## src/rtl/pipe_add_ctrl_if.sv

```systemverilog
// rtl/pipe_add_ctrl_if.sv - handshake, hold/error and status bundle of the adder pipeline controller
interface pipe_add_ctrl_if #(
   parameter int LAYERS    = 2,
   parameter int CNT_WIDTH = 8
);
   localparam int SW = (LAYERS > 1) ? $clog2(LAYERS) : 1;

   logic                 in_valid;
   logic                 in_ready;
   logic                 out_valid;
   logic                 out_ready;
   logic [LAYERS-1:0]    error_signals;
   logic [LAYERS-1:0]    hold_signals;
   logic                 err_flag;
   logic [SW-1:0]        err_stage;
   logic [CNT_WIDTH-1:0] err_count;
   logic                 err_clear;
   logic                 flushing;

   modport master (
      input  in_valid, out_ready, error_signals, err_clear,
      output in_ready, out_valid, hold_signals, err_flag, err_stage, err_count, flushing
   );

   modport slave (
      output in_valid, out_ready, error_signals, err_clear,
      input  in_ready, out_valid, hold_signals, err_flag, err_stage, err_count, flushing
   );
endinterface

```

## src/rtl/pipe_add_ctrl.sv

```systemverilog
// rtl/pipe_add_ctrl.sv - flow control and parity-error recovery for the cascaded adder pipeline
module pipe_add_ctrl #(
   parameter int LAYERS    = 2,
   parameter int CNT_WIDTH = 8
) (
   input  logic              clk,
   input  logic              rst,
   pipe_add_ctrl_if.master   bus
);
   localparam int SW = (LAYERS > 1) ? $clog2(LAYERS) : 1;
   localparam int FW = (LAYERS > 1) ? $clog2(LAYERS) : 1;
   localparam logic [FW-1:0] FLUSH_LAST = FW'(LAYERS - 1);

   typedef enum logic {ST_FLUSH, ST_RUN} state_t;

   state_t               state_q;
   logic [FW-1:0]        fcnt_q;
   logic [LAYERS-1:0]    valid_q;
   logic [LAYERS-1:0]    valid_d;
   logic [LAYERS-1:0]    adv;
   logic [LAYERS-1:0]    live_err;
   logic                 run;
   logic                 det;
   logic                 chain;
   logic [SW-1:0]        stage_d;
   logic                 err_flag_q;
   logic [SW-1:0]        err_stage_q;
   logic [CNT_WIDTH-1:0] err_count_q;

   always_comb begin
      run      = ~rst & (state_q == ST_RUN);
      live_err = bus.error_signals & valid_q;
      det      = run & (|live_err);

      // Advance ripples back from the output so empty layers collapse bubbles.
      chain = bus.out_ready;
      adv   = '0;
      for (int k = LAYERS - 1; k >= 0; k--) begin
         chain  = ~valid_q[k] | chain;
         adv[k] = chain;
      end

      stage_d = '0;
      for (int k = LAYERS - 1; k >= 0; k--) begin
         if (live_err[k]) stage_d = SW'(k);
      end

      valid_d = valid_q;
      if (adv[0]) valid_d[0] = bus.in_valid;
      for (int k = 1; k < LAYERS; k++) begin
         if (adv[k]) valid_d[k] = valid_q[k-1];
      end
   end

   assign bus.in_ready     = run & ~det & adv[0];
   assign bus.out_valid    = run & ~det & valid_q[LAYERS-1];
   assign bus.hold_signals = (run & ~det) ? ~adv : '0;
   assign bus.flushing     = rst | (state_q == ST_FLUSH);
   assign bus.err_flag     = err_flag_q;
   assign bus.err_stage    = err_stage_q;
   assign bus.err_count    = err_count_q;

   always_ff @(posedge clk) begin
      if (rst) begin
         state_q     <= ST_FLUSH;
         fcnt_q      <= '0;
         valid_q     <= '0;
         err_flag_q  <= 1'b0;
         err_stage_q <= '0;
         err_count_q <= '0;
      end else begin
         case (state_q)
            ST_FLUSH: begin
               valid_q <= '0;
               if (fcnt_q == FLUSH_LAST) begin
                  state_q <= ST_RUN;
                  fcnt_q  <= '0;
               end else begin
                  fcnt_q <= fcnt_q + FW'(1);
               end
            end
            ST_RUN: begin
               if (det) begin
                  valid_q <= '0;
                  state_q <= ST_FLUSH;
                  fcnt_q  <= '0;
               end else begin
                  valid_q <= valid_d;
               end
            end
            default: state_q <= ST_FLUSH;
         endcase

         // A new event outranks a simultaneous clear.
         if (det) begin
            err_flag_q  <= 1'b1;
            err_stage_q <= stage_d;
            if (bus.err_clear)      err_count_q <= CNT_WIDTH'(1);
            else if (!(&err_count_q)) err_count_q <= err_count_q + CNT_WIDTH'(1);
         end else if (bus.err_clear) begin
            err_flag_q  <= 1'b0;
            err_stage_q <= '0;
            err_count_q <= '0;
         end
      end
   end
endmodule

```

## src/flat_wrapper.sv

```systemverilog
// flat-port wrapper written by rule: the top's interface ports become plain ports
module pipe_add_ctrl_flat 
#(
   parameter int LAYERS    = 2,
   parameter int CNT_WIDTH = 8
)
  (clk, rst, bus_in_valid, bus_out_ready, bus_error_signals, bus_err_clear, bus_in_ready, bus_out_valid, bus_hold_signals, bus_err_flag, bus_err_stage, bus_err_count, bus_flushing);
  pipe_add_ctrl_if #(.LAYERS(LAYERS), .CNT_WIDTH(CNT_WIDTH)) bus_i ();
  input  logic clk;
  input  logic rst;
  input wire logic [$bits(bus_i.in_valid)-1:0] bus_in_valid;
  input wire logic [$bits(bus_i.out_ready)-1:0] bus_out_ready;
  input wire logic [$bits(bus_i.error_signals)-1:0] bus_error_signals;
  input wire logic [$bits(bus_i.err_clear)-1:0] bus_err_clear;
  output wire logic [$bits(bus_i.in_ready)-1:0] bus_in_ready;
  output wire logic [$bits(bus_i.out_valid)-1:0] bus_out_valid;
  output wire logic [$bits(bus_i.hold_signals)-1:0] bus_hold_signals;
  output wire logic [$bits(bus_i.err_flag)-1:0] bus_err_flag;
  output wire logic [$bits(bus_i.err_stage)-1:0] bus_err_stage;
  output wire logic [$bits(bus_i.err_count)-1:0] bus_err_count;
  output wire logic [$bits(bus_i.flushing)-1:0] bus_flushing;
  assign bus_i.in_valid = bus_in_valid;
  assign bus_i.out_ready = bus_out_ready;
  assign bus_i.error_signals = bus_error_signals;
  assign bus_i.err_clear = bus_err_clear;
  assign bus_in_ready = bus_i.in_ready;
  assign bus_out_valid = bus_i.out_valid;
  assign bus_hold_signals = bus_i.hold_signals;
  assign bus_err_flag = bus_i.err_flag;
  assign bus_err_stage = bus_i.err_stage;
  assign bus_err_count = bus_i.err_count;
  assign bus_flushing = bus_i.flushing;
  pipe_add_ctrl #(.LAYERS(LAYERS), .CNT_WIDTH(CNT_WIDTH)) u_core (.clk(clk), .rst(rst), .bus(bus_i));
endmodule
```

## config.mk

```make
export PLATFORM = asap7
export DESIGN_NAME = pipe_add_ctrl_flat
export DESIGN_NICKNAME = d
export VERILOG_FILES = /design/src/rtl/pipe_add_ctrl_if.sv /design/src/rtl/pipe_add_ctrl.sv /design/src/flat_wrapper.sv
export SDC_FILE = /design/constraint.sdc
export NUM_CORES = 1
export LEC_CHECK = 0
export ABC_AREA = 1
export BUFFER_PORTS_ARGS = -buffer_cell BUFx3_ASAP7_75t_R
export CORE_ASPECT_RATIO = 0.75
export CORE_MARGIN = 1.5
export CORE_UTILIZATION = 55
export CORNER = BC
export CTS_CLUSTER_DIAMETER = 50
export DETAILED_ROUTE_END_ITERATION = 7
export PLACE_DENSITY_LB_ADDON = 0.1
export SLEW_MARGIN = 40
export SYNTH_ARGS = -nofsm -noshare
export SYNTH_HDL_FRONTEND = slang
export SYNTH_SLANG_ARGS = --single-unit
export TNS_END_PERCENT = 100
```

## constraint.sdc

```tcl
# times in ps, capacitances in fF
create_clock -name clk -period 263 [get_ports clk]
set_input_delay 39.45 -clock clk [delete_from_list [all_inputs] [get_ports clk]]
set_output_delay 39.45 -clock clk [all_outputs]
set_load 2 [all_outputs]
```

## asap7_excerpts/config.mk

```make
# Some lines of asap7/config.mk
# A value set with ?= is a default, which the design's own settings replace.
export DONT_USE_CELLS          = *x1p*_ASAP7* *xp*_ASAP7*
export DONT_USE_CELLS          += SDF* ICG*
export IO_PLACER_H             ?= M4
export IO_PLACER_V             ?= M5
export MIN_ROUTING_LAYER       ?= M2
export MIN_CLK_ROUTING_LAYER   ?= M4
export MAX_ROUTING_LAYER       ?= M7
```

## asap7_excerpts/tech.lef

```lef
# Some lines of asap7/lef/asap7_tech_1x_201209.lef
LAYER M2
  TYPE ROUTING ;
  DIRECTION HORIZONTAL ;
  WIDTH 0.018 ;
  PITCH 0.045 0.036 ;
END M2
LAYER M3
  TYPE ROUTING ;
  DIRECTION VERTICAL ;
  PITCH 0.036 ;
  WIDTH 0.018 ;
END M3
LAYER M4
  TYPE ROUTING ;
  DIRECTION HORIZONTAL ;
  PITCH 0.048 ;
  WIDTH 0.024 ;
END M4
LAYER M5
  TYPE ROUTING ;
  DIRECTION VERTICAL ;
  PITCH 0.048 ;
  WIDTH 0.024 ;
END M5
LAYER M6
  TYPE ROUTING ;
  DIRECTION HORIZONTAL ;
  PITCH 0.064 ;
  WIDTH 0.032 ;
END M6
LAYER M7
  TYPE ROUTING ;
  DIRECTION VERTICAL ;
  PITCH 0.064 ;
  WIDTH 0.032 ;
  TYPE ROUTING ;
  DIRECTION VERTICAL ;
END M7
# Some lines of asap7/lef/asap7sc7p5t_28_R_1x_220121a.lef
SITE asap7sc7p5t
  CLASS CORE ;
  SIZE 0.054 BY 0.270 ;
END asap7sc7p5t
```

## asap7_excerpts/setRC.tcl

```tcl
# Some lines of asap7/setRC.tcl
# kohm/um and fF/um, for estimates until the routed wires are extracted.
set_layer_rc -layer M2 -resistance 4.62311E-02 -capacitance 1.84542E-01
set_layer_rc -layer M3 -resistance 3.63251E-02 -capacitance 1.53955E-01
set_layer_rc -layer M4 -resistance 2.03083E-02 -capacitance 1.89434E-01
set_layer_rc -layer M5 -resistance 1.93005E-02 -capacitance 1.71593E-01
set_layer_rc -layer M6 -resistance 1.18619E-02 -capacitance 1.76146E-01
set_layer_rc -layer M7 -resistance 1.25311E-02 -capacitance 1.47030E-01
set_wire_rc -signal -resistance 3.23151E-02 -capacitance 1.73323E-01
set_wire_rc -clock -resistance 5.13971E-02 -capacitance 1.44549E-01
```

## asap7_excerpts/cells.lib

```liberty
/* Parts of the Liberty data used for synthesis and timing (excerpt, values as in the source). It
   holds, for a selection of cell families, the type with the most instances after synthesis of the
   first run. It also covers part of the worst setup path after layout of the first run. Some of
   that path's arcs have their delay table, with only the index points near the path's slews and
   loads. Units and nominal conditions, the same in each file, are given once. Other cells,
   attributes and tables are omitted. */
/* asap7/lib/NLDM/asap7sc7p5t_AO_RVT_FF_nldm_211120.lib.gz */
library (asap7sc7p5t_AO_RVT_FF_nldm_211120) {
  delay_model : table_lookup;
  capacitive_load_unit (1,ff);
  leakage_power_unit : "1pW";
  time_unit : "1ps";
  voltage_unit : "1V";
  nom_temperature : 0;
  nom_voltage : 0.77;
  operating_conditions (PVT_0P77V_0C) {
    process : 1;
    temperature : 0;
    voltage : 0.77;
  }
  cell (AOI21x1_ASAP7_75t_R) {
    area : 0.11664;
    leakage_power () {
      value : 80.7926;
    }
    pin (Y) {
      direction : output;
      function : "(!A1 * !B) + (!A2 * !B)";
    }
    pin (A1) {
      direction : input;
      capacitance : 1.23979;
    }
    pin (A2) {
      direction : input;
      capacitance : 1.08977;
    }
    pin (B) {
      direction : input;
      capacitance : 1.24162;
    }
  }
}
/* asap7/lib/NLDM/asap7sc7p5t_INVBUF_RVT_FF_nldm_220122.lib.gz */
library (asap7sc7p5t_INVBUF_RVT_FF_nldm_211120) {
  lu_table_template (delay_template_7x7_x1) {
    variable_1 : input_net_transition;
    variable_2 : total_output_net_capacitance;
  }
  cell (BUFx3_ASAP7_75t_R) {
    area : 0.08748;
    pin (Y) {
      direction : output;
      function : "A";
      timing () {
        related_pin : "A";
        timing_sense : positive_unate;
        timing_type : combinational;
        cell_fall (delay_template_7x7_x1) {
          index_1 ("5, 10, 20");
          index_2 ("1.44, 2.88");
          values ( \
            "12.1753, 13.7857", \
            "13.7892, 15.4008", \
            "16.8735, 18.4813" \
          );
        }
      }
    }
    pin (A) {
      direction : input;
      capacitance : 0.693513;
    }
  }
  cell (INVx1_ASAP7_75t_R) {
    area : 0.04374;
    leakage_power () {
      value : 32.6162;
    }
    pin (Y) {
      direction : output;
      function : "!A";
      timing () {
        related_pin : "A";
        timing_sense : negative_unate;
        timing_type : combinational;
        cell_rise (delay_template_7x7_x1) {
          index_1 ("10, 20");
          index_2 ("0.72, 1.44");
          values ( \
            "6.61307, 8.77241", \
            "8.68634, 11.5546" \
          );
        }
      }
    }
    pin (A) {
      direction : input;
      capacitance : 0.683716;
    }
  }
}
/* asap7/lib/NLDM/asap7sc7p5t_OA_RVT_FF_nldm_211120.lib.gz */
library (asap7sc7p5t_OA_RVT_FF_nldm_211120) {
  cell (OAI21x1_ASAP7_75t_R) {
    area : 0.11664;
    leakage_power () {
      value : 91.5746;
    }
    pin (Y) {
      direction : output;
      function : "(!A1 * !A2) + (!B)";
    }
    pin (A1) {
      direction : input;
      capacitance : 1.23921;
    }
    pin (A2) {
      direction : input;
      capacitance : 1.07892;
    }
    pin (B) {
      direction : input;
      capacitance : 1.37889;
    }
  }
}
/* asap7/lib/NLDM/asap7sc7p5t_SIMPLE_RVT_FF_nldm_211120.lib.gz */
library (asap7sc7p5t_SIMPLE_RVT_FF_nldm_250407) {
  lu_table_template (delay_template_7x7) {
    variable_1 : input_net_transition;
    variable_2 : total_output_net_capacitance;
  }
  cell (NAND2x2_ASAP7_75t_R) {
    area : 0.1458;
    pin (Y) {
      direction : output;
      function : "(!A) + (!B)";
      timing () {
        related_pin : "A";
        timing_sense : negative_unate;
        timing_type : combinational;
        cell_rise (delay_template_7x7) {
          index_1 ("20, 40");
          index_2 ("1.44, 2.88, 5.76");
          values ( \
            "12.2252, 14.6549, 18.7669", \
            "16.3774, 19.5022, 24.8643" \
          );
        }
      }
    }
    pin (A) {
      direction : input;
      capacitance : 2.09909;
    }
    pin (B) {
      direction : input;
      capacitance : 2.22176;
    }
  }
  cell (NOR2x2_ASAP7_75t_R) {
    area : 0.1458;
    pin (Y) {
      direction : output;
      function : "(!A * !B)";
      timing () {
        related_pin : "B";
        timing_sense : negative_unate;
        timing_type : combinational;
        cell_fall (delay_template_7x7) {
          index_1 ("10, 20");
          index_2 ("1.44, 2.88, 5.76");
          values ( \
            "7.20706, 9.18673, 12.7118", \
            "8.93499, 11.553, 15.7468" \
          );
        }
      }
    }
    pin (A) {
      direction : input;
      capacitance : 2.10831;
    }
    pin (B) {
      direction : input;
      capacitance : 2.22658;
    }
  }
}
/* asap7/lib/NLDM/asap7sc7p5t_SEQ_RVT_FF_nldm_220123.lib */
library (asap7sc7p5t_SEQ_RVT_FF_nldm_220123) {
  lu_table_template (delay_template_7x7) {
    variable_1 : input_net_transition;
    variable_2 : total_output_net_capacitance;
  }
  cell (DFFHQNx1_ASAP7_75t_R) {
    area : 0.2916;
    leakage_power () {
      value : 150.698;
    }
    pin (QN) {
      direction : output;
      function : "IQN";
      timing () {
        related_pin : "CLK";
        timing_sense : non_unate;
        timing_type : rising_edge;
        cell_rise (delay_template_7x7) {
          index_1 ("5, 10, 20");
          index_2 ("2.88, 5.76, 11.52");
          values ( \
            "42.5329, 51.6495, 67.6078", \
            "44.0722, 53.2093, 69.1807", \
            "46.6707, 55.7888, 71.7458" \
          );
        }
      }
    }
    pin (CLK) {
      direction : input;
      capacitance : 0.52201;
    }
    pin (D) {
      direction : input;
      capacitance : 0.62135;
    }
    ff (IQN,IQNN) {
      clocked_on : "CLK";
      next_state : "!D";
    }
  }
}
```

# Word-level counts from Yosys, hierarchy flattened
# Index checks and enable logic that the tools add are counted.
# totals
register_bits	14
output_inout_bits	15
wordCells	52
# op_classes
addsub	2
eq_ne	4
n_mux	20
bitwise	15
reduce_logical	4
# ops
op	count
$mux 8	4
$mux 1	11
$add 8x1->8 const B	1
$reduce_and 8->1	1
$ne 3x3->1 const B	2
$and 1x1->1	5
$not 1->1	5
$mux 2	2
$ne 2x2->1 const B	2
$pmux 1 s2	2
$pmux 2 s2	1
$or 1x1->1	3
$and 2x2->2	1
$not 2->2	1
$reduce_and 2->1	1
$reduce_bool 2->1	1
$reduce_or 2->1	1
$add 1x1->1 const B	1

# Longest topological paths before layout
# Gate-level depths: netlist of the first run.
# depth
ltp_word	6
depth_mapped	6
ltp_nobuf	6

# Worst setup path before layout of the first run
# OpenSTA, ideal clock, no wires.
# synth_path
path_kind	register to output
start	reg u_core.state_q
end	out bus_in_ready
arrival_ps	113.7
t_required_ps	223.6
slack_ps	109.8
stages_incl_launch_ff	6
path_buffers	0
cell_sequence	DFFHQNx1 > NOR2x2 > NAND2x2 > NOR2x2 > INVx1 > NOR2x1
# synth_between
elab_chain_len	5
# synth_lines
item	line	rtl
start: declaration	pipe_add_ctrl.sv:16	state_t state_q;
start signal: assignment	pipe_add_ctrl.sv:65	state_q <= ST_FLUSH;
start signal: assignment	pipe_add_ctrl.sv:76	state_q <= ST_RUN;
start signal: assignment	pipe_add_ctrl.sv:85	state_q <= ST_FLUSH;
$and 1x1->1 (*)	pipe_add_ctrl.sv:31	run = ~rst & (state_q == ST_RUN);
$and 1x1->1	pipe_add_ctrl.sv:33	det = run & (|live_err);
$not 1->1	pipe_add_ctrl.sv:55	assign bus.in_ready = run & ~det & adv[0];
$and 1x1->1 (*) (2 in a row)	pipe_add_ctrl.sv:55	
end: declaration	flat_wrapper.sv:15	output wire logic [$bits(bus_i.in_ready)-1:0] bus_in_ready;
# Every way passes the cells marked *; elsewhere a longest branch is shown, timed or not.

# Final worst setup path of the first run
# Ends and elaborated chain as after synthesis.

# Cells and area after synthesis of the first run, for the excerpt's cell types
# synth_cell_usage
cell	count	total_area_um2
DFFHQNx1	14	4.082
INVx1	14	0.612
AOI21x1	12	1.400
OAI21x1	10	1.166
NAND2x2	7	1.021
NOR2x2	6	0.875
types not in the excerpt (16)	40	4.228
all cells	103	13.384

# Worst setup path after layout of the first run, arc by arc
# Extracted parasitics: loads include the wires, and delays are computed at the effective capacitance, not at the whole load.
# layout_launch
path_kind	register to output
launch_clock_arrival_ps	31.2
# layout_path_arcs
cell	arc	edge_in_out	wire_delay_in_ps	input_slew_ps	fanout	load_cap_fF	cell_delay_ps	t_out_ps
DFFHQNx1	CLK->QN	rise->rise	0.0	18.5	3	4.56	51.4	82.6
NOR2x2	A->Y	rise->fall	0.3	36.6	5	6.11	21.4	104.2
NAND2x2	A->Y	fall->rise	0.3	25.6	2	2.88	15.9	120.5
NOR2x2	B->Y	rise->fall	0.2	17.5	6	4.55	13.2	133.9
INVx1	A->Y	fall->rise	0.2	18.1	1	1.25	10.3	144.4
NOR2x1	B->Y	rise->fall	0.1	12.4	1	0.74	7.5	152.0
BUFx3	A->Y	fall->fall	0.1	9.1	1	2.15	14.2	166.3
# layout_path_end
arrival_ps	166.5
t_required_ps	223.6
slack_ps	57.1

==> results of run 1 <==
cells by family after synthesis:
kind of cell / count (synthesis) / synth area share
simple gates: 38 / 0.338
compound gates: 26 / 0.221
buf+inv: 20 / 0.0763
flops: 14 / 0.305
xor+xnor: 5 / 0.0599
per-stage QoR:
step	setup WS [ps]	cell area (um^2)	hold slack, ps	util	power (uW)
floorplan	110	13.4	44.6	-	110
global placement	79.7	16.0	45.0	0.698	117
detailed placement	78.2	16.0	46.5	0.698	118
CTS	56.0	16.4	20.3	0.712	167
global route	48.1	16.4	19.4	0.712	170
finish	57.1	16.4	20.8	0.712	166
synthesized netlist by cell type:
master	number	area share
DFFHQNx1	14	0.31
INVx1	14	0.046
AOI21x1	12	0.10
OAI21x1	10	0.087
NAND2x1	8	0.052
NAND2x2	7	0.076
NOR2x1	6	0.039
NOR2x2	6	0.065
AND2x2	4	0.026
XOR2x2	4	0.048
INVx3	3	0.016
AND3x1	2	0.013
AO21x1	2	0.013
INVx2	2	0.0087
NOR3x1	2	0.024
AND2x4	1	0.011
AO32x1	1	0.0087
BUFx2	1	0.0054
NOR3x2	1	0.022
OA21x2	1	0.0076
OR2x4	1	0.0087
XNOR2x2	1	0.012
power by group:
group / switching (uW) / internal [uW] / total [uW]
registers: 3.57 / 84.7 / 88.3
clock network: 26.9 / 24.5 / 51.5
logic: 13.7 / 12.4 / 26.0
sequential cells by signal, summed over array words and instances, names as in the netlist:
name and count:
u_core.bus.err_count 8, u_core.bus.err_flag 1, u_core.bus.err_stage 1, u_core.fcnt_q 1, u_core.state_q 1, u_core.valid_q 2
path summary, 6_finish.rpt:
kind	startpoint	slack, ps	cells past startpoint	to
setup / recovery	u_core.state_q	57	6	bus_in_ready
hold / removal	bus_in_valid	21	2	u_core.valid_q[0]
setup reg to reg	u_core.valid_q[1]	110	6	u_core.bus.err_count[1]
hold reg to reg	u_core.fcnt_q	47	2	u_core.state_q
layer usage:
metal / vias to the layer above / part of all wire / track usage / wire, um
M7: - / 0 / 0 / 0
M5: 0 / 0.046 / 0.0158 / 10
M6: 0 / 0 / 0 / 0
M4: 18 / 0.083 / 0.0318 / 18
M2: 440 / 0.42 / 0.0970 / 90
M1: 368 / - / - / -
M3: 25 / 0.45 / 0.0888 / 98
worst max-delay path: stages, from the launching register on:
cell and delay [ps]:
DFFHQNx1 51, NOR2x2 21, NAND2x2 16, NOR2x2 13
INVx1 10, NOR2x1 8, BUFx3 14
final cells by class:
class                   instances  area (um^2)
well taps                      30        0.875
clock buffers                   4        0.335
flip-flops and latches         14         4.08
multi-input cells              69         8.28
repair buffers                 21         1.84
inverters                      19        0.948
fillers                       119         6.60
==> run metrics, run 1 <==
Slew headroom=0.779; DRT iter0 DRCs=19; most frequent cells in the layout=BUFx3 (21), INVx1 (14), DFFHQNx1 (14), AOI21x1 (12), OAI21x1 (10); via count=around 850; worst vdd ir=about 3.3 mV; Post-CTS Resized=0; quantity of I/O buffers inserted on ports=21; MaxCap Viol Count=0; LEAKAGE=0.0102 uW; Crit path arrival time=167 ps; clock sinks=14; share of layout cells above drive strength 1=0.441; CTS tree=built; final hold vios=0; most common cell after layout, fill and taps aside=BUFx3; latest clock arrival within the worst-skew pair=32 ps; largest net degree at the start of global routing=12; clock buffer depth=2; Critical Path RT=224 ps; Layout area overhead=22.2%; clk_skew=between 2 and 2.5 ps; Seq/Total Area, Yosys=0.305; Num CTS Buffers=3; Setup CP Type=register to output pin; Final period util=0.783; HPWL after detailed placement=between 150 and 200 um; Yosys cell types=22; Worst-path clk slew=approximately 18 ps; final WL=~220 um; Setup-failing EPs final=0; Final min period=just over 200 ps; Via density=5.42; io pins=22; Detail Route Antenna Nets=0; vias in the first global route=about 900; CTS HTree Levels=1; GRT Total Usage=0.0477; nets=135; Mapped Area=between 10 and 15 um^2; Tightest Pin Transition=70.8 ps; Critical Path Fanout Max=6; first-pass GRT wire length=382 um; total grt overflow=0; CTS root buffer=BUFx2; drt pass-1 iters=2; DIE AREA=approximately 63 um^2; CP Launch Type=register; Slew Limit Fails=0; die width=a little under 9 um; DRC violations left=0; Setup TNS=0 ps; min-delay worst type=input port to register; Synth Instances=103; post-DR wirelength/cell=1.38 um; Placer Congestion=roughly 0.49; Post-CTS Setup Inserts=0; initial core utilization=0.583; pwr dens=10100 nW/um^2; Max Fclk=slightly below 5 GHz; row count=15; Placed Instances=153; Ys Warns=1; RSZ-0062 raised after global routing=false; Syn Nets=110; outcome=finished clean; Avg Cell Area, Syn=around 0.13 um^2; Die H=between 7 and 8 um; Diodes inserted=0; #FFs+latches synth=14; Final Non-Filler Cells=157; core area=approximately 23 um^2; CP Capture Type=output pin; Hold-fix buffers, CTS=0
Power figures use the tool's default switching activity.
==> run 2: changes to the inputs <==
--- a/config.mk
+++ b/config.mk
@@ -9,7 +9,7 @@
 export BUFFER_PORTS_ARGS = -buffer_cell BUFx3_ASAP7_75t_R
 export CORE_ASPECT_RATIO = 0.75
 export CORE_MARGIN = 1.5
-export CORE_UTILIZATION = 55
+export CORE_UTILIZATION = 49
 export CORNER = BC
 export CTS_CLUSTER_DIAMETER = 50
 export DETAILED_ROUTE_END_ITERATION = 7
==> constraint.sdc (replaced) <==
# times in ps, capacitances in fF
create_clock -name clk -period 185 [get_ports clk]
set_input_delay 27.75 -clock clk [delete_from_list [all_inputs] [get_ports clk]]
set_output_delay 27.75 -clock clk [all_outputs]
set_load 2 [all_outputs]
==> run metrics, run 2 (same netlist as run 1, synthesis figures left out) <==
outcome=finished clean; GRT Total Usage=0.0454 (-0.00229); cell chain of the critical path=INVx3 -> NAND2x2 -> NAND2x2 -> NOR2x2 -> AND2x2 -> BUFx3; core area=25.9 um^2 (+13%); Placed Instances=156 (+2.0%); final hold vios=0 (unchanged); Max Fclk=around 5.5 GHz; CTS HTree Levels=1 (unchanged); Sw Pwr=66.2 uW (+50%); final WL=235 um (+8.8%); clock sinks=14 (unchanged); Core Util, Final=0.661 (-0.0513); Critical Path RT=157 ps (-66 ps); hold depth=2 (unchanged); Slew Limit Fails=0 (unchanged); drt pass-1 iters=2 (unchanged); share of layout cells above drive strength 1=0.485 (+0.0441); worst vdd ir=2.70 mV (-19%); vias in the first global route=903 (unchanged); Worst path slowest cell=DFFHQNx1; worst r2r dst=u_core.bus.err_count[3]; clk_skew=2.11 ps (-0.0819 ps); GR Layer Usage M2=0.0947 (-0.00231); MaxCap Viol Count=0 (unchanged); io pins=22 (unchanged); R2R setup slack=25 ps (-85 ps); worst stage delay on the critical path=46 ps (-5 ps); Layout area overhead=27.9%; initial core utilization=0.517 (-0.0660); post-DR wirelength/cell=1.42 um (+2.9%); sw frac=0.271 (+0.00505); number of buffers and inverters on the critical path=2 (unchanged); sequential share of power=0.511 (-0.022); Die H=7.53 um (+3.5%); Worst Reg-to-Reg Cells=7 (+1); global routing usage on M4=0.0266 (-0.00520); Setup TNS=0 ps (unchanged); most frequent cells in the layout=BUFx3 (27), INVx1 (13), DFFHQNx1 (13), AOI21x1 (12), OAI21x1 (10); CP Launch Type=register; Setup-failing EPs final=0 (unchanged); min-delay worst type=input port to register; Power Internal=178 uW (+46%); LEAKAGE=0.0112 uW (+9.4%); Placer Congestion=0.474 (-3.4%); CP Capture Type=output pin; clock buffer depth=2 (unchanged); Slew headroom=0.776 (-0.00323); first-pass GRT wire length=387 um (+1.3%); DIE AREA=68.0 um^2 (+7.5%); via count=909 (+6.8%); most frequent CP cell=NAND2x2; RSZ-0062 raised after global routing=true; most common cell after layout, fill and taps aside=BUFx3; Hold-fix buffers, CTS=0 (unchanged); Critical Path Fanout Max=6 (unchanged); Worst-path clk slew=20 ps (about the same); die width=9.03 um (+3.9%); largest net degree at the start of global routing=11 (-1); Setup CP Type=register to output pin; CTS tree=built; nets=142 (+5.2%); DRC violations left=0 (unchanged); row count=16 (+1); clock share of power=0.306 (-0.004); CTS root buffer=BUFx2; pwr dens=14300 nW/um^2 (+41%); quantity of I/O buffers inserted on ports=21 (unchanged); Tightest Pin Transition=71.8 ps (+1.04 ps); Final Non-Filler Cells=166 (+5.7%); Final period util=0.990; Final min period=183 ps; total grt overflow=0 (unchanged); flip-flop count of the largest register after layout=8 (unchanged); grt M3 use=0.0798 (-0.00902); HPWL after detailed placement=190 um (-0.99%); Diodes inserted=0 (unchanged); Logic pwr share=0.183 (+0.026); grt peak-use layer=M2; Reg2Reg Launch Point=u_core.valid_q[0]; total power=244 uW (+47%); Via density=5.48 (+1.0%); HP Start=bus_in_valid; Hold EP=u_core.valid_q[0]; Crit path arrival time=155 ps (-11 ps); Detail Route Antenna Nets=0 (unchanged); Num CTS Buffers=3 (unchanged); DRT iter0 DRCs=13 (-6); Top delay family on crit path=simple AND/OR/NAND/NOR gates; latest clock arrival within the worst-skew pair=32 ps (about the same)
-- run 2: power by group through the flow --
| stage | combinational (uW) | clock, uW | sequential [uW] |
|---|---|---|---|
| 2_1_floorplan | 27.4 | 0 | 130 |
| 3_3_place_gp | 37.8 | 0 | 130 |
| 3_5_place_dp | 38.0 | 0 | 130 |
| 4_1_cts | 42.8 | 75.7 | 125 |
| 5_1_grt | 46.5 | 80.4 | 125 |
| 6_report | 44.7 | 74.7 | 125 |
-- run 2: area by class of cell --
class                      instances  area (um^2)
clock buffer                       4        0.335
sequential                        14         4.10
multi-input combinational         69         8.28
inverter                          19        0.962
timing repair buffer              28         2.51
tap                               32        0.933
fill                             146         8.78
-- run 2: what timing repair did --
item,CTS,global route
pin swaps,1,5
setup buffers,3,3
endpoints found under the setup margin,4,4
resized for setup,0,4
-- run 2: metrics by stage --
step	hold slack, ps	setup slack [ps]	instance area (um^2)
6_report	8.03	1.79	17.1
5_1_grt	6.07	-4.53	17.1
4_1_cts	7.73	0.523	16.8
3_5_place_dp	44.5	27.7	16.2
3_3_place_gp	44.6	29.1	16.2
2_1_floorplan	33.3	42.4	13.4
-- run 2: layer usage --
metal | vias to the layer above | routed length (um)
M7 | - | 0
M6 | 0 | 0
M5 | 0 | 16
M4 | 18 | 17
M3 | 31 | 105
M2 | 478 | 95
M1 | 382 | -
-- run 2: how the worst max path moves through the flow --
stage / cells after the start / to / from / slack (ps)
floorplan: 5 / u_core.bus.err_count[1] / u_core.valid_q[1] / 42
global placement: 6 / bus_in_ready / u_core.state_q / 29
detailed placement: 6 / bus_in_ready / u_core.state_q / 28
CTS: 7 / bus_in_ready / u_core.valid_q[0] / 0.5
global route: 6 / bus_out_valid / u_core.valid_q[0] / -5
finish: 6 / bus_out_valid / u_core.valid_q[0] / 2
==> run 3: changes to the inputs <==
--- a/config.mk
+++ b/config.mk
@@ -6,6 +6,7 @@
 export NUM_CORES = 1
 export LEC_CHECK = 0
 export ABC_AREA = 1
+export ABC_CLOCK_PERIOD_IN_PS = 185
 export BUFFER_PORTS_ARGS = -buffer_cell BUFx3_ASAP7_75t_R
 export CORE_ASPECT_RATIO = 0.75
 export CORE_MARGIN = 1.5
@@ -13,6 +14,7 @@
 export CORNER = BC
 export CTS_CLUSTER_DIAMETER = 50
 export DETAILED_ROUTE_END_ITERATION = 7
+export MAX_ROUTING_LAYER = M5
 export PLACE_DENSITY_LB_ADDON = 0.1
 export SLEW_MARGIN = 40
 export SYNTH_ARGS = -nofsm -noshare
==> run metrics, run 3 (same netlist as run 1, synthesis figures left out) <==
CP Capture Type=output pin; clock buffer depth=2 (unchanged); DIE AREA=68.0 um^2 (unchanged); CP Depth=6 (unchanged); largest net degree at the start of global routing=11 (unchanged); final WL=235 um (unchanged); min-delay worst type=input port to register; nets=142 (unchanged); HPWL after detailed placement=190 um (unchanged); clk_skew=2.12 ps (+0.0143 ps); final instance area=17.1 um^2 (unchanged); clock sinks=14 (unchanged); share of layout cells above drive strength 1=0.485 (unchanged); drt pass-1 iters=2 (unchanged); io pins=22 (unchanged); Via density=5.40 (-1.3%); row count=16 (unchanged); Placed Instances=156 (unchanged); hold depth=2 (unchanged); Setup CP Type=register to output pin; MaxCap Viol Count=0 (unchanged); first-pass GRT wire length=387 um (unchanged); via count=897 (-1.3%); Slew Limit Fails=0 (unchanged); sequential share of power=0.511 (about the same); flip-flop count of the largest register after layout=8 (unchanged); LEAKAGE=0.0112 uW (unchanged); Worst Reg-to-Reg Cells=7 (unchanged); Num CTS Buffers=3 (unchanged); Final period util=0.990 (about the same); sw frac=0.271 (about the same); Setup-failing EPs final=0 (unchanged); most frequent CP cell=NAND2x2; cell chain of the critical path=INVx3 -> NAND2x2 -> NAND2x2 -> NOR2x2 -> AND2x2 -> BUFx3; Hold EP=u_core.valid_q[0]; RSZ-0062 raised after global routing=true; Die H=7.53 um (unchanged); pwr dens=14300 nW/um^2 (about the same); Final Non-Filler Cells=166 (unchanged); WL M2=96 um (+1.1%); Detail Route Antenna Nets=0 (unchanged); CTS HTree Levels=1 (unchanged); Tightest Pin Transition=71.7 ps (-0.160 ps); outcome=finished clean; Power Internal=178 uW (about the same); Reg2Reg Launch Point=u_core.valid_q[0]; Max Fclk=5.46 GHz (about the same); Slew headroom=0.776 (about the same); DRC violations left=0 (unchanged); total grt overflow=0 (unchanged); Sw Pwr=66.2 uW (about the same); Worst-path clk slew=20 ps (about the same); die width=9.03 um (unchanged); CTS tree=built; post-DR wirelength/cell=1.42 um (unchanged); Logic pwr share=0.183 (about the same); Placer Congestion=0.520 (+9.8%); Critical Path RT=157 ps (about the same); GRT Total Usage=0.0593 (+0.0139); routed wl M3=102 um (-2.9%); initial core utilization=0.517 (unchanged); M4 wire len=17 um (unchanged); Final min period=183 ps (-0.0643 ps); DRT iter0 DRCs=13 (unchanged); most common cell after layout, fill and taps aside=BUFx3; Worst path slowest cell=DFFHQNx1; Critical Path Fanout Max=6 (unchanged); HP Start=bus_in_valid; worst vdd ir=2.70 mV (+0.13%); Layout area overhead=27.9% (unchanged); CP Launch Type=register; WHS=8.00 ps (-0.0242 ps); placed cell area=16.2 um^2 (unchanged); latest clock arrival within the worst-skew pair=32 ps (about the same); worst stage delay on the critical path=46 ps (about the same); most frequent cells in the layout=BUFx3 (27), INVx1 (13), DFFHQNx1 (13), AOI21x1 (12), OAI21x1 (10); vias in the first global route=904 (+0.11%); Top delay family on crit path=simple AND/OR/NAND/NOR gates; worst r2r dst=u_core.bus.err_count[3]; number of buffers and inverters on the critical path=2 (unchanged); clock share of power=0.306 (about the same); quantity of I/O buffers inserted on ports=21 (unchanged); Crit path arrival time=155 ps (about the same); final hold vios=0 (unchanged); Diodes inserted=0 (unchanged); CTS root buffer=BUFx2; DR top layer=M5; core area=25.9 um^2 (unchanged); R2R setup slack=25 ps (about the same); Hold-fix buffers, CTS=0 (unchanged)
-- run 3: area by class of cell --
cell class                 instances  area (um^2)
sequential                        14         4.10
multi-input combinational         69         8.28
clock buffer                       4        0.335
inverter                          19        0.962
timing repair buffer              28         2.51
fill                             146         8.78
tap                               32        0.933
-- run 3: routing by layer --
metal	GRT usage	vias to the layer above
M3	0.0775	33
M4	0.0254	19
M7	-	-
M1	-	382
M5	0.0274	0
M2	0.0958	463
M6	-	0
-- run 3: what timing repair did --
action,in CTS,in global routing
pin swaps,1,5
gates resized for setup,0,4
setup endpoints to repair,4,4
setup buffers,3,3
hold endpoints to repair,0,0
-- run 3: worst max-delay path by stage --
| stage | startpoint | to |
|---|---|---|
| 6_report | u_core.valid_q[0] | bus_out_valid |
| 5_1_grt | u_core.valid_q[0] | bus_out_valid |
| 4_1_cts | u_core.valid_q[0] | bus_in_ready |
| 3_5_place_dp | u_core.state_q | bus_in_ready |
| 3_3_place_gp | u_core.state_q | bus_in_ready |
| 2_1_floorplan | u_core.valid_q[1] | u_core.bus.err_count[1] |
-- run 3: per-stage QoR --
| step | setup slack [ps] | utilization | TNS (ps) | total power (uW) |
|---|---|---|---|---|
| after floorplan | 42.4 | - | 0 | 157 |
| after global placement | 29.0 | 0.624 | 0 | 168 |
| after detailed placement | 27.7 | 0.624 | 0 | 168 |
| after CTS | 0.461 | 0.648 | 0 | 243 |
| after global routing | -4.53 | 0.661 | -13.1 | 252 |
| final | 1.86 | 0.661 | 0 | 244 |
-- run 3: power groups by stage --
stage / registers [uW] / clock network (uW) / logic (uW)
final: 125 / 74.7 / 44.7
after global routing: 125 / 80.4 / 46.5
after CTS: 125 / 75.7 / 42.8
after detailed placement: 130 / 0 / 38.0
after global placement: 130 / 0 / 37.8
after floorplan: 130 / 0 / 27.4
